===== config.mk =====
export PLATFORM = ihp-sg13g2
export DESIGN_NAME = pipe_hazard_ctrl
export DESIGN_NICKNAME = d
export VERILOG_FILES = /design/src/rtl/pipe_hazard_ctrl.sv
export SDC_FILE = /design/constraint.sdc
export NUM_CORES = 1
export LEC_CHECK = 0
export BUFFER_PORTS_ARGS = -buffer_cell sg13g2_buf_1
export CORE_MARGIN = 20
export CORE_UTILIZATION = 40
export DETAILED_ROUTE_END_ITERATION = 12
export PLACE_DENSITY_LB_ADDON = 0.12
export SLEW_MARGIN = 15
export SYNTH_ARGS = -nofsm -noshare
export SYNTH_HDL_FRONTEND = slang
export SYNTH_SLANG_ARGS = --single-unit

===== constraint.sdc =====
create_clock -name i_clk -period 2 [get_ports i_clk]
set_input_delay 0.1 -clock i_clk [delete_from_list [all_inputs] [get_ports i_clk]]
set_output_delay 0.1 -clock i_clk [all_outputs]
set_load 0.02 [all_outputs]

===== src/rtl/pipe_hazard_ctrl.sv =====
// Five-stage MIPS pipeline sequencing: load-use, redirect, imem wait and MDU-busy stalls.
// Optional multiply/divide occupancy tracking is built when PIPE_CTRL_MDU_EN is defined.
module pipe_hazard_ctrl #(
  parameter int unsigned MDU_LATENCY = 32,
  parameter int unsigned PERF_W      = 16
) (
  input  logic              i_clk,
  input  logic              i_rst_n,
  input  logic [4:0]        i_id_rs,
  input  logic [4:0]        i_id_rt,
  input  logic              i_id_uses_rt,
  input  logic              i_ex_memread,
  input  logic [4:0]        i_ex_rt,
  input  logic              i_redirect,
  input  logic              i_imem_ready,
  input  logic              i_mdu_start,
  input  logic              i_id_mdu_use,
  output logic              o_pc_we,
  output logic              o_ifid_we,
  output logic              o_ifid_flush,
  output logic              o_idex_flush,
  output logic              o_mdu_busy,
  output logic [1:0]        o_state,
  output logic [PERF_W-1:0] o_stall_cycles
);

  typedef enum logic [1:0] {
    RUN   = 2'd0,
    IMISS = 2'd1,
    DROP  = 2'd2,
    BAD   = 2'd3
  } state_t;

  state_t              state, state_nx;
  logic                lu, mh;
  logic [PERF_W-1:0]   stall_cnt;

  assign lu = i_ex_memread && (i_ex_rt != '0) &&
              ((i_ex_rt == i_id_rs) || (i_id_uses_rt && (i_ex_rt == i_id_rt)));

`ifdef PIPE_CTRL_MDU_EN
  localparam int unsigned CNT_W = 6;
  logic [CNT_W-1:0] mdu_cnt;

  always_ff @(posedge i_clk) begin
    if (!i_rst_n)
      mdu_cnt <= '0;
    else if (i_mdu_start)
      mdu_cnt <= CNT_W'(MDU_LATENCY);
    else if (mdu_cnt != '0)
      mdu_cnt <= mdu_cnt - 1'b1;
  end

  assign o_mdu_busy = (mdu_cnt != '0);
  assign mh         = o_mdu_busy && i_id_mdu_use;
`else
  logic unused_mdu;
  assign unused_mdu = ^{i_mdu_start, i_id_mdu_use};
  assign o_mdu_busy = 1'b0;
  assign mh         = 1'b0;
`endif

  always_ff @(posedge i_clk) begin
    if (!i_rst_n)
      state <= RUN;
    else
      state <= state_nx;
  end

  always_comb begin
    o_pc_we      = 1'b0;
    o_ifid_we    = 1'b0;
    o_ifid_flush = 1'b0;
    o_idex_flush = 1'b0;
    state_nx     = state;
    if (!i_rst_n) begin
      o_ifid_flush = 1'b1;
      o_idex_flush = 1'b1;
      state_nx     = RUN;
    end else if (i_redirect) begin
      o_pc_we      = 1'b1;
      o_ifid_flush = 1'b1;
      o_idex_flush = 1'b1;
      state_nx     = i_imem_ready ? RUN : DROP;
    end else if (lu || mh) begin
      o_idex_flush = 1'b1;
      if (!i_imem_ready)
        state_nx = (state == DROP) ? DROP : IMISS;
      else
        state_nx = RUN;
    end else if (state == DROP) begin
      o_ifid_flush = 1'b1;
      state_nx     = i_imem_ready ? RUN : DROP;
    end else if (!i_imem_ready) begin
      o_ifid_flush = 1'b1;
      state_nx     = IMISS;
    end else begin
      o_pc_we   = 1'b1;
      o_ifid_we = 1'b1;
      state_nx  = RUN;
    end
    // Unreachable encoding recovers to RUN regardless of which rule fired.
    if (state == BAD)
      state_nx = RUN;
  end

  always_ff @(posedge i_clk) begin
    if (!i_rst_n)
      stall_cnt <= '0;
    else if (!o_pc_we && (stall_cnt != '1))
      stall_cnt <= stall_cnt + 1'b1;
  end

  assign o_state        = state;
  assign o_stall_cycles = stall_cnt;

endmodule


; Yosys cells after proc, flatten, opt, wreduce, memory -nomap -nowiden
; Index checks and enable logic that the tools add are counted.
[word_totals]
regBits = 18
input_bits = 23
elab_cells = 39
[op_classes]
n_addsub = 1
eq_ne = 5
mux = 22
n_bitwise = 1
reduce_logical = 8
[ops]
columns = cell, count
row1 = "16-bit by 1-bit adder with 16-bit output, second input constant", 1
row2 = 1-bit 2-to-1 mux, 16
row3 = "16-bit != test, second input constant", 1
row4 = 2-bit 2-to-1 mux, 6
row5 = 5-bit == test, 2
row6 = 5-bit nonzero test, 1
row7 = "2-bit == test, second input constant", 2
row8 = 1-bit logical AND, 4
row9 = 2-bit OR reduction, 1
row10 = 1-bit logical NOT, 1
row11 = 1-bit logical OR, 1
row12 = 1-bit inverter, 1

; Logic depth before layout (Yosys ltp)
; Gate-level depths: netlist (run 1).
[logic_depth]
word_depth = 9
depth_mapped = 7
ltp_nobuf = 5

; Worst setup path after synthesis (run 1)
; OpenSTA, ideal clock, no wires.
[synth_path]
path_kind = reg-to-reg
start = register stall_cnt[9], in the netlist o_stall_cycles[9]
end = register stall_cnt[1], in the netlist o_stall_cycles[1]
setup_time_ps = 118
t_arrival_ps = 1161
path_slack_ps = 721
stages_incl_launch_ff = 8
n_path_buf = 2
path_cell_list = dfrbpq_1 > nand4_1 > or4_1 > buf_4 > buf_16 > nand3_1 > o21ai_1 > mux2_1
[synth_via]
elab_chain_cells = 2
[synth_rtl]
columns = item, line_no
row1 = "start, declared", 36  ; logic [PERF_W-1:0] stall_cnt;
row2 = "start signal, assigned", 111  ; stall_cnt <= stall_cnt + 1'b1;
row3 = 16-bit != test, 110  ; else if (!o_pc_we && (stall_cnt != '1))
row4 = 1-bit logical AND, 110
; No other way between the ends.
; A chain may end at the register's enable or synchronous reset.

; Worst setup path in the final report (run 1)
[layout_path]
start = register stall_cnt[6], in the netlist o_stall_cycles[6]
end = register stall_cnt[14], in the netlist o_stall_cycles[14]
[layout_via]
elab_chain_cells = 2
word_cells_on_any_way = 3
cone_classes = 1 x add/sub / 1 x eq/ne / 1 x reduce/logical
[layout_rtl]
columns = item
row1 = branches (longest 2 deep; another with 16-bit by 1-bit adder with 16-bit output)
; Several ways; the timed one is not identified.

==> out/results.txt, run 1 <==
Status -> finished clean
Seq/Total Area, Yosys -> 31.8%
Cell Area, Synth -> 2770 sq um
CTS tree -> done
Flop pwr share -> 65.4%
Synth cell types -> 34
Wl on Metal2 -> 2.62 mm
Pleak -> 219 nW
Worst Min Path Start -> i_redirect
Cell taking the most area after synthesis -> dfrbpq_1
Final hold viol count -> 0
Cells after Synth -> 192
First-pass GRT wire length -> 9.15 mm
# DRC -> 0
Initial DRC Count -> 58
Share of post-route cells with drive strength above 1 -> 3.49%
Die width -> 123 um
Worst setup EP type -> flip-flop
Port bufs -> 42
Layout area overhead -> 13.8%
Clock transition at the registers of the reported paths -> 0.04 ns
Rows -> 21
RSZ-0062 raised after global routing -> false
Post-DR wirelength/cell -> 22.4 um
Initial Util -> 42.0%
Most used flip-flop cell after synthesis -> dfrbpq_1
Filler cell count -> 425
Remaining global-route overflow -> 0
Critical Path Fanout Max -> 8
Die area -> 15200 sq um
Sw frac -> 18.8%
GRT Util Overall -> 5.32%
Antenna Cells -> 0
Reg2reg start -> o_stall_cycles[6]
Worst setup SP type -> flip-flop
Remaining antenna violation count after routing -> 0
Synthesized area per cell -> 14.4 sq um
Number of synthesized register bits -> 18
Clock latency on the worst-skew pair -> 0.19 ns
HPWL Detailed -> 4.67 mm
Yosys top cell area share -> 31.8%
HP Class -> in2reg
CP Launch Point -> o_stall_cycles[6]
Tap Count -> 0
IO Pins -> 46
Crit path DAT -> 1.51 ns
Max-cap violations -> 0
Total Routed Length -> 5.77 mm
Initial antenna violation count -> 0
Max-fanout violation count -> 0
Avg Vias per Cell -> 5.86
Metal3 wire len -> 2.99 mm
Nets -> 281
Most instantiated library cell after synthesis -> nor2_1
Gpl congestion -> 0.592
Period minus WS final -> 1.44 ns
WP data required -> 2.07 ns
Ys Warns -> 1
Max-slew headroom -> 89.8%
Hold buffer count at cts -> 0
Top post-synthesis cells by area -> dfrbpq_1 (32%), mux2_1 (9.2%), nand4_1 (8.7%)
CTS max path bufs -> 2
Clock Sinks -> 18
Int Power -> 0.616 mW
Htree depth -> 2
Pre-Repair DR Iteration Count -> 4
P_sw -> 0.143 mW
Tcrit/Tclk final -> 71.9%
Slew @ Worst Pin -> 0.256 ns
Crit Path Category -> reg2reg
VDD IR-drop max -> 0.00121 V
Clk pwr share -> 23.8%
Pwr dens -> 241 nW/um^2
Metal4 Wirelength -> 164 um
Commonest cells in the netlist -> nor2_1 (23), nand4_1 (22), dfrbpq_1 (18)
Finished Core Util -> 47.8%
# setup viols final -> 0
Post-CTS Setup Repair Bufs -> 0
Core area -> 6590 sq um
Combinational power share -> 10.9%
F_max -> 695 MHz
Vias in the first global route -> 1461
CTS Buf Count -> 5
DR vias -> 1511
Max Slew Vio Count -> 0
Largest net degree at the start of global routing -> 9
Post_cts resized -> 0
Die height -> 123 um
Layout Skew -> 0.00430 ns
Post-Route Setup TNS -> 0 ns
CTS Root Cell -> buf_4
==> flip-flops by register name (all words and copies together), names as in the netlist <==
| name | cells |
|---|---|
| o_stall_cycles | 16 |
| o_state | 2 |
==> final timing paths <==
kind / end / slack [ns] / cells after the start
max: o_stall_cycles[14] / 0.56 / 6
min: o_state[0] / 0.10 / 2
max reg2reg: o_stall_cycles[14] / 0.56 / 6
min reg2reg: o_state[0] / 0.31 / 1
==> through the flow <==
stage               instances  cell area, sq um  total power, mW  hold WS [ns]  setup WS [ns]
finish                    258              3150            0.758         0.100          0.561
global route              258              3150            0.792         0.106          0.443
CTS                       258              3150            0.768        0.0958          0.581
detailed placement        251              3070            0.584         0.294          0.592
global placement          251              3070            0.583         0.288          0.579
floorplan                 209              2890            0.561         0.161          0.721
==> metal layers <==
layer | GRT usage [%] | part of all wire, % | up-vias
Metal1 | - | - | 808
Metal2 | 12.0 | 45 | 672
Metal3 | 9.52 | 52 | 31
Metal4 | 0 | 2.8 | 0
Metal5 | 0 | 0 | -
==> critical path: stages, from the launching register on <==
cell and delay, ns:
dfrbpq_1 0.24, nand4_1 0.22, nor2_2 0.20, buf_1 0.20, nand4_1 0.14, o21ai_1 0.13
mux2_1 0.19
==> layout make-up <==
type / instances / area (sq um) / area share (%)
clock buffer: 5 / 72.6 / 2.30
clock inverter: 2 / 10.9 / 0.345
inverter: 9 / 49.0 / 1.55
multi-input combinational: 150 / 1600 / 50.8
sequential: 18 / 882 / 28.0
tie: 19 / 138 / 4.38
timing repair buffer: 55 / 399 / 12.7
==> cells by family after synthesis <==
family / Yosys count / share of synthesized area, %
xor+xnor: 10 / 5.24
other cells: 2 / 0.524
buf+inv: 22 / 9.83
mux: 14 / 9.17
simple gates: 99 / 33.7
compound gates: 27 / 9.63
flops: 18 / 31.8
==> layout by cell type, fill, tap and decap left out <==
cell       n
or2_1      1
nand2_1    3
nor4_1     3
a221oi_1   1
xnor2_1    1
nor2b_1    3
o21ai_1   17
or4_1      1
nand2_2    1
tielo      1
and2_1    15
nand2b_1   3
xor2_1     9
dfrbpq_1  18
nor3_1     3
buf_4      5
and3_1     4
a21o_1     1
mux2_1    14
buf_1     55
and4_1     2
nand3_1   13
inv_1     11
nor2_2     1
a21oi_1    5
tiehi     18
or3_1      1
nand4_1   22
a22oi_1    1
a21oi_2    2
nor2_1    23
==> power groups by stage <==
stage / Clock [mW] / Sequential (mW) / Combinational, mW
after global routing: 0.204 / 0.496 / 0.0924
after CTS: 0.189 / 0.496 / 0.0829
after floorplan: 0 / 0.503 / 0.0576
after global placement: 0 / 0.502 / 0.0815
after detailed placement: 0 / 0.502 / 0.0826
final: 0.180 / 0.496 / 0.0825
(Power assumes the default switching activity.)
==> run 2, diff against run 1 <==
Clock period 2 ns to 1.45 ns, I/O delays scaled along.
==> run 2 against run 1 <==
- final cell count is 4.7% higher
- flip-flop and latch count stayed put
- critical path depth is 1 higher
- clock power is 39% higher
- setup slack worse by 0.46 ns
- sequential share of layout area is 1.0 points lower
- first-iteration DRC count is 48% higher
- non-clock buffer count is 12 higher
- die area stayed put
- fmax is 7.0% higher
- critical path type unchanged
- largest power group unchanged
==> out/results.txt, run 2 (synthesized netlist as in run 1, its figures left out) <==
Status -> finished clean
Pwr dens -> 322 nW/um^2 (+34%)
Most frequent cells in the layout -> buf_1 (62), nor2_1 (23), nand4_1 (22)
Bufs and invs on worst path -> 2 (+1)
Clock Sinks -> 18 (unchanged)
Post-CTS Setup Repair Bufs -> 0 (unchanged)
Worst Min Path Start -> i_imem_ready
Final hold viol count -> 0 (unchanged)
Tap Count -> 0 (unchanged)
Core area -> 6590 sq um (unchanged)
HP Class -> in2reg
Port bufs -> 42 (unchanged)
Crit-path cells -> nand4_1 > buf_1 > or2_1 > buf_2 > nand4_1 > o21ai_1 > mux2_1
Max Slew Vio Count -> 0 (unchanged)
Max-slew headroom -> 88.7% (-1.1 points)
Initial Util -> 42.0% (unchanged)
Hold depth -> 2 (unchanged)
Slew @ Worst Pin -> 0.283 ns (+0.0275 ns)
Largest net degree at the start of global routing -> 9 (unchanged)
Largest register FFs -> 16 (unchanged)
Reg2reg start -> o_stall_cycles[9]
Share of post-route cells with drive strength above 1 -> 5.19% (+1.7 points)
Max incr delay on CP -> 0.22 ns (-0.02 ns)
Crit path top cell by count -> nand4_1
Total Routed Length -> 5.84 mm (+1.2%)
R2R setup slack -> 0.11 ns (-0.46 ns)
Crit Path Category -> reg2reg
Hold buffer count at cts -> 0 (unchanged)
# DRC -> 0 (unchanged)
Initial antenna violation count -> 0 (unchanged)
F_max -> 744 MHz (+7.0%)
Layout Skew -> 0.00576 ns (+0.00147 ns)
Antenna Cells -> 0 (unchanged)
Crit path DAT -> 1.42 ns (-0.09 ns)
Placed Cells -> 263 (+4.8%)
Non-filler cells, final -> 270 (+4.7%)
Hold Path End -> o_state[0]
Crit-path slowest cell -> dfrbpq_1
Int Power -> 0.853 mW (+39%)
# setup viols final -> 0 (unchanged)
Clock latency on the worst-skew pair -> 0.19 ns (about the same)
CTS max path bufs -> 2 (unchanged)
Gpl congestion -> 0.596 (+0.64%)
Initial DRC Count -> 86 (+48%)
Rows -> 21 (unchanged)
Avg Vias per Cell -> 5.65 (-3.5%)
Sw frac -> 19.0% (+0.22 points)
Combinational power share -> 11.7% (+0.8 points)
CTS tree -> done
GRT Util Overall -> 5.48% (+0.16 points)
RSZ-0062 raised after global routing -> false
Post-Route Setup TNS -> 0 ns (unchanged)
Final worst-path setup slack -> 0.105 ns (-0.456 ns)
Clk pwr share -> 23.7% (about the same)
IO Pins -> 46 (unchanged)
Die height -> 123 um (unchanged)
Most common cell after layout, fill and taps aside -> buf_1
Worst setup EP type -> flip-flop
Finished Core Util -> 49.7% (+1.8 points)
Max-cap violations -> 0 (unchanged)
Pleak -> 214 nW (-2.4%)
Vias in the first global route -> 1556 (+6.5%)
Pre-Repair DR Iteration Count -> 4 (unchanged)
WP data required -> 1.52 ns (-0.55 ns)
Remaining antenna violation count after routing -> 0 (unchanged)
P_sw -> 0.200 mW (+41%)
Reg2Reg Capture Point -> o_stall_cycles[8]
Clock transition at the registers of the reported paths -> 0.04 ns (about the same)
HPWL Detailed -> 4.74 mm (+1.4%)
Max-fanout violation count -> 0 (unchanged)
R2R depth -> 7 (+1)
Setup WS pre-CTS -> 0.141 ns (-0.451 ns)
CTS Root Cell -> buf_4
Period minus WS final -> 1.34 ns (-0.0940 ns)
Htree depth -> 2 (unchanged)
Die width -> 123 um (unchanged)
Flop pwr share -> 64.6% (-0.8 points)
Critical Path Fanout Max -> 8 (unchanged)
DR vias -> 1526 (+0.99%)
Worst setup SP type -> flip-flop
Layout area overhead -> 18.2%
First-pass GRT wire length -> 9.53 mm (+4.1%)
Remaining global-route overflow -> 0 (unchanged)
CTS Buf Count -> 5 (unchanged)
VDD IR-drop max -> 0.00194 V (+61%)
Tcrit/Tclk final -> 92.7% (+21 points)
Critical path's top delay family -> simple AND/OR/NAND/NOR gates
Nets -> 293 (+4.3%)
Die area -> 15200 sq um (unchanged)
Hold WS -> 0.143 ns (+0.0431 ns)
Post-DR wirelength/cell -> 21.6 um (-3.3%)
Post_cts resized -> 0 (unchanged)
run 2: changes by cell type in the layout (fill, tap and decap cells not counted):
cell	delta
buf_8	+1
buf_2	+2
buf_4	+2
buf_1	+7
run 2: layout make-up:
type,instances,area [sq um]
Clock buffer,5,72.6
Clock inverter,2,10.9
Fill cell,424,3320
Inverter,9,49.0
Multi-Input combinational cell,150,1600
Sequential cell,18,882
Tie cell,19,138
Timing Repair Buffer,67,521
run 2: worst max path at each step:
stage	start	end	slack, ns	depth (start not counted)
5_1_grt	o_stall_cycles[7]	o_stall_cycles[13]	0.01	6
6_report	o_stall_cycles[9]	o_stall_cycles[8]	0.11	7
2_1_floorplan	o_stall_cycles[9]	o_stall_cycles[1]	0.17	7
3_5_place_dp	o_stall_cycles[9]	o_stall_cycles[8]	0.14	7
4_1_cts	o_stall_cycles[9]	o_stall_cycles[8]	0.13	7
3_3_place_gp	i_ex_rt[3]	o_stall_cycles[7]	0.14	7
run 2: routing by layer:
metal / track usage (%) / vias to the layer above / routed length (um)
Metal1: - / 828 / -
Metal2: 12.3 / 680 / 2740
Metal3: 9.86 / 18 / 3020
Metal4: 0 / 0 / 79
Metal5: 0 / - / 0
run 2: worst register-to-register path: stages (launching register included):
cell	delay, ns
dfrbpq_1	0.22
nand4_1	0.07
buf_1	0.14
or2_1	0.19
buf_2	0.16
nand4_1	0.13
o21ai_1	0.13
mux2_1	0.18
run 2: power groups by stage:
stage	Clock [mW]	Combinational, mW	Sequential, mW
finish	0.250	0.123	0.681
global route	0.281	0.137	0.680
CTS	0.261	0.123	0.680
detailed placement	0	0.123	0.689
global placement	0	0.121	0.689
floorplan	0	0.0794	0.694
run 2: metrics by stage:
step	power, mW	instance area [sq um]
after CTS	1.06	3270
after floorplan	0.774	2890
after global routing	1.10	3270
final	1.05	3270
after global placement	0.809	3190
after detailed placement	0.811	3190
==> run 3, diff against run 2 <==
--- a/config.mk
+++ b/config.mk
@@ -11,2 +11,3 @@
 export DETAILED_ROUTE_END_ITERATION = 12
+export HOLD_SLACK_MARGIN = 0.08
 export PLACE_DENSITY_LB_ADDON = 0.12
==> constraint.sdc (replaced) <==
create_clock -name i_clk -period 1.3 [get_ports i_clk]
set_input_delay 0.195 -clock i_clk [delete_from_list [all_inputs] [get_ports i_clk]]
set_output_delay 0.195 -clock i_clk [all_outputs]
set_load 0.02 [all_outputs]
==> run 3 against run 2 <==
- final cell count is 7.8% higher
- sequential power is 12% higher
- clock power is 12% higher
==> out/results.txt, run 3 (synthesized netlist as in run 1, its figures left out) <==
Largest net degree at the start of global routing -> 9 (unchanged)
Crit Path Category -> in2out
Max Slew Vio Count -> 0 (unchanged)
Most common cell after layout, fill and taps aside -> buf_1
Rows -> 21 (unchanged)
Pre-Repair DR Iteration Count -> 4 (unchanged)
Initial Util -> 42.0% (unchanged)
HP Class -> in2reg
Share of post-route cells with drive strength above 1 -> 10.7% (+5.5 points)
Worst setup SP type -> primary input
Die width -> 123 um (unchanged)
Max-slew headroom -> 91.8% (+3.1 points)
Slew @ Worst Pin -> 0.206 ns (-0.0777 ns)
Finished Core Util -> 52.9% (+3.2 points)
Final hold viol count -> 0 (unchanged)
Hold depth -> 2 (unchanged)
IO Pins -> 46 (unchanged)
First-pass GRT wire length -> 10.2 mm (+7.5%)
Critical Path Fanout Max -> 7 (-1)
Pleak -> 202 nW (-5.5%)
GRT Util Overall -> 5.93% (+0.45 points)
VDD IR-drop max -> 0.00357 V (+84%)
Nets -> 314 (+7.2%)
# setup viols final -> 0 (unchanged)
# DRC -> 0 (unchanged)
Status -> finished clean
Layout Skew -> 0.00276 ns (-0.00300 ns)
Worst Min Path Start -> i_redirect
Filler cell count -> 419 (-1.2%)
DR vias -> 1610 (+5.5%)
Most frequent cells in the layout -> buf_1 (72), nor2_1 (23), nand4_1 (22)
Crit path DAT -> 1.03 ns (-0.39 ns)
Clock Sinks -> 18 (unchanged)
Tap Count -> 0 (unchanged)
Vias in the first global route -> 1693 (+8.8%)
F_max -> 815 MHz
HPWL Detailed -> 5.17 mm (+9.2%)
CP Launch Point -> i_ex_rt[0]
CTS Buf Count -> 5 (unchanged)
Htree depth -> 2 (unchanged)
Avg Vias per Cell -> 5.53 (-2.1%)
Remaining antenna violation count after routing -> 0 (unchanged)
Die height -> 123 um (unchanged)
RSZ-0062 raised after global routing -> true
Die area -> 15200 sq um (unchanged)
Tcrit/Tclk final -> 94.4%
Worst setup EP type -> output pin
Overall Power -> 1.19 mW (+13%)
Largest register FFs -> 16 (unchanged)
WP data required -> 1.11 ns (-0.41 ns)
Period minus WS final -> 1.23 ns
Layout area overhead -> 25.9%
Core area -> 6590 sq um (unchanged)
Initial DRC Count -> 71 (-17%)
Clock transition at the registers of the reported paths -> 0.04 ns (about the same)
Post-DR wirelength/cell -> 21.6 um (-0.21%)
Placed Cells -> 277 (+5.3%)
R2R depth -> 7 (unchanged)
Gpl congestion -> 0.594 (-0.34%)
CTS max path bufs -> 2 (unchanged)
Pwr dens -> 341 nW/um^2 (+5.9%)
Max-cap violations -> 0 (unchanged)
Initial antenna violation count -> 0 (unchanged)
Port bufs -> 42 (unchanged)
Total Routed Length -> 6.28 mm (+7.6%)
Non-filler cells, final -> 291 (+7.8%)
Reg2reg start -> o_stall_cycles[9]
Clock latency on the worst-skew pair -> 0.19 ns (about the same)
CTS Root Cell -> buf_4
Antenna Cells -> 0 (unchanged)
CTS tree -> done
Remaining global-route overflow -> 0 (unchanged)
Max-fanout violation count -> 0 (unchanged)
run 3: area by class of cell:
| class | count | area, sq um | area share (%) |
|---|---|---|---|
| clock buffers | 5 | 72.6 | 2.08 |
| multi-input cells | 150 | 1610 | 46.3 |
| tie cells | 19 | 138 | 3.96 |
| clock inverters | 2 | 10.9 | 0.312 |
| inverters | 9 | 49.0 | 1.41 |
| flip-flops and latches | 18 | 889 | 25.5 |
| repair buffers | 88 | 713 | 20.5 |
run 3: report_power, final:
group | internal [mW] | total [mW] | switching (mW)
clock | 0.146 | 0.281 | 0.135
sequential | 0.758 | 0.761 | 0.00312
combinational | 0.0548 | 0.146 | 0.0913
total | 0.959 | 1.19 | 0.230
run 3: routing by layer:
layer   global-route usage [%]  vias to the layer above  wire length [um]  share of wire (%)
Metal5                       0                        -                 0                  0
Metal1                       -                      876                 -                  -
Metal2                    13.5                      705              3080                 49
Metal4                       0                        0               118                1.9
Metal3                    10.5                       29              3080                 49
run 3: repair_timing:
action                     4_1_cts  5_1_grt
resized for setup                0       10
setup endpoints to repair        0       13
hold buffers                     0        0
setup buffers                    0        7
hold endpoints to repair         0        0
run 3: final timing paths:
path                                           to  slack [ns]
worst max register to register  o_stall_cycles[0]        0.09
worst max-delay path                      o_pc_we        0.07
worst min-delay path                   o_state[0]        0.19
worst min register to register         o_state[0]        0.29
run 3: critical path: stages:
cell	delay (ns)
buf_1	0.09
xor2_1	0.12
nor4_2	0.14
a22oi_1	0.08
buf_4	0.10
o21ai_1	0.13
nor2_1	0.07
buf_2	0.10
run 3: stage by stage:
stage               cell area [sq um]  hold WS [ns]  TNS, ns  worst slack, ns
global placement                 3320         0.285        0           0.0135
CTS                              3400         0.190        0           0.0241
detailed placement               3320         0.277  -0.0233          -0.0233
global route                     3490         0.196  -0.0133          -0.0133
finish                           3490         0.187        0           0.0729
floorplan                        2890         0.256        0           0.0162
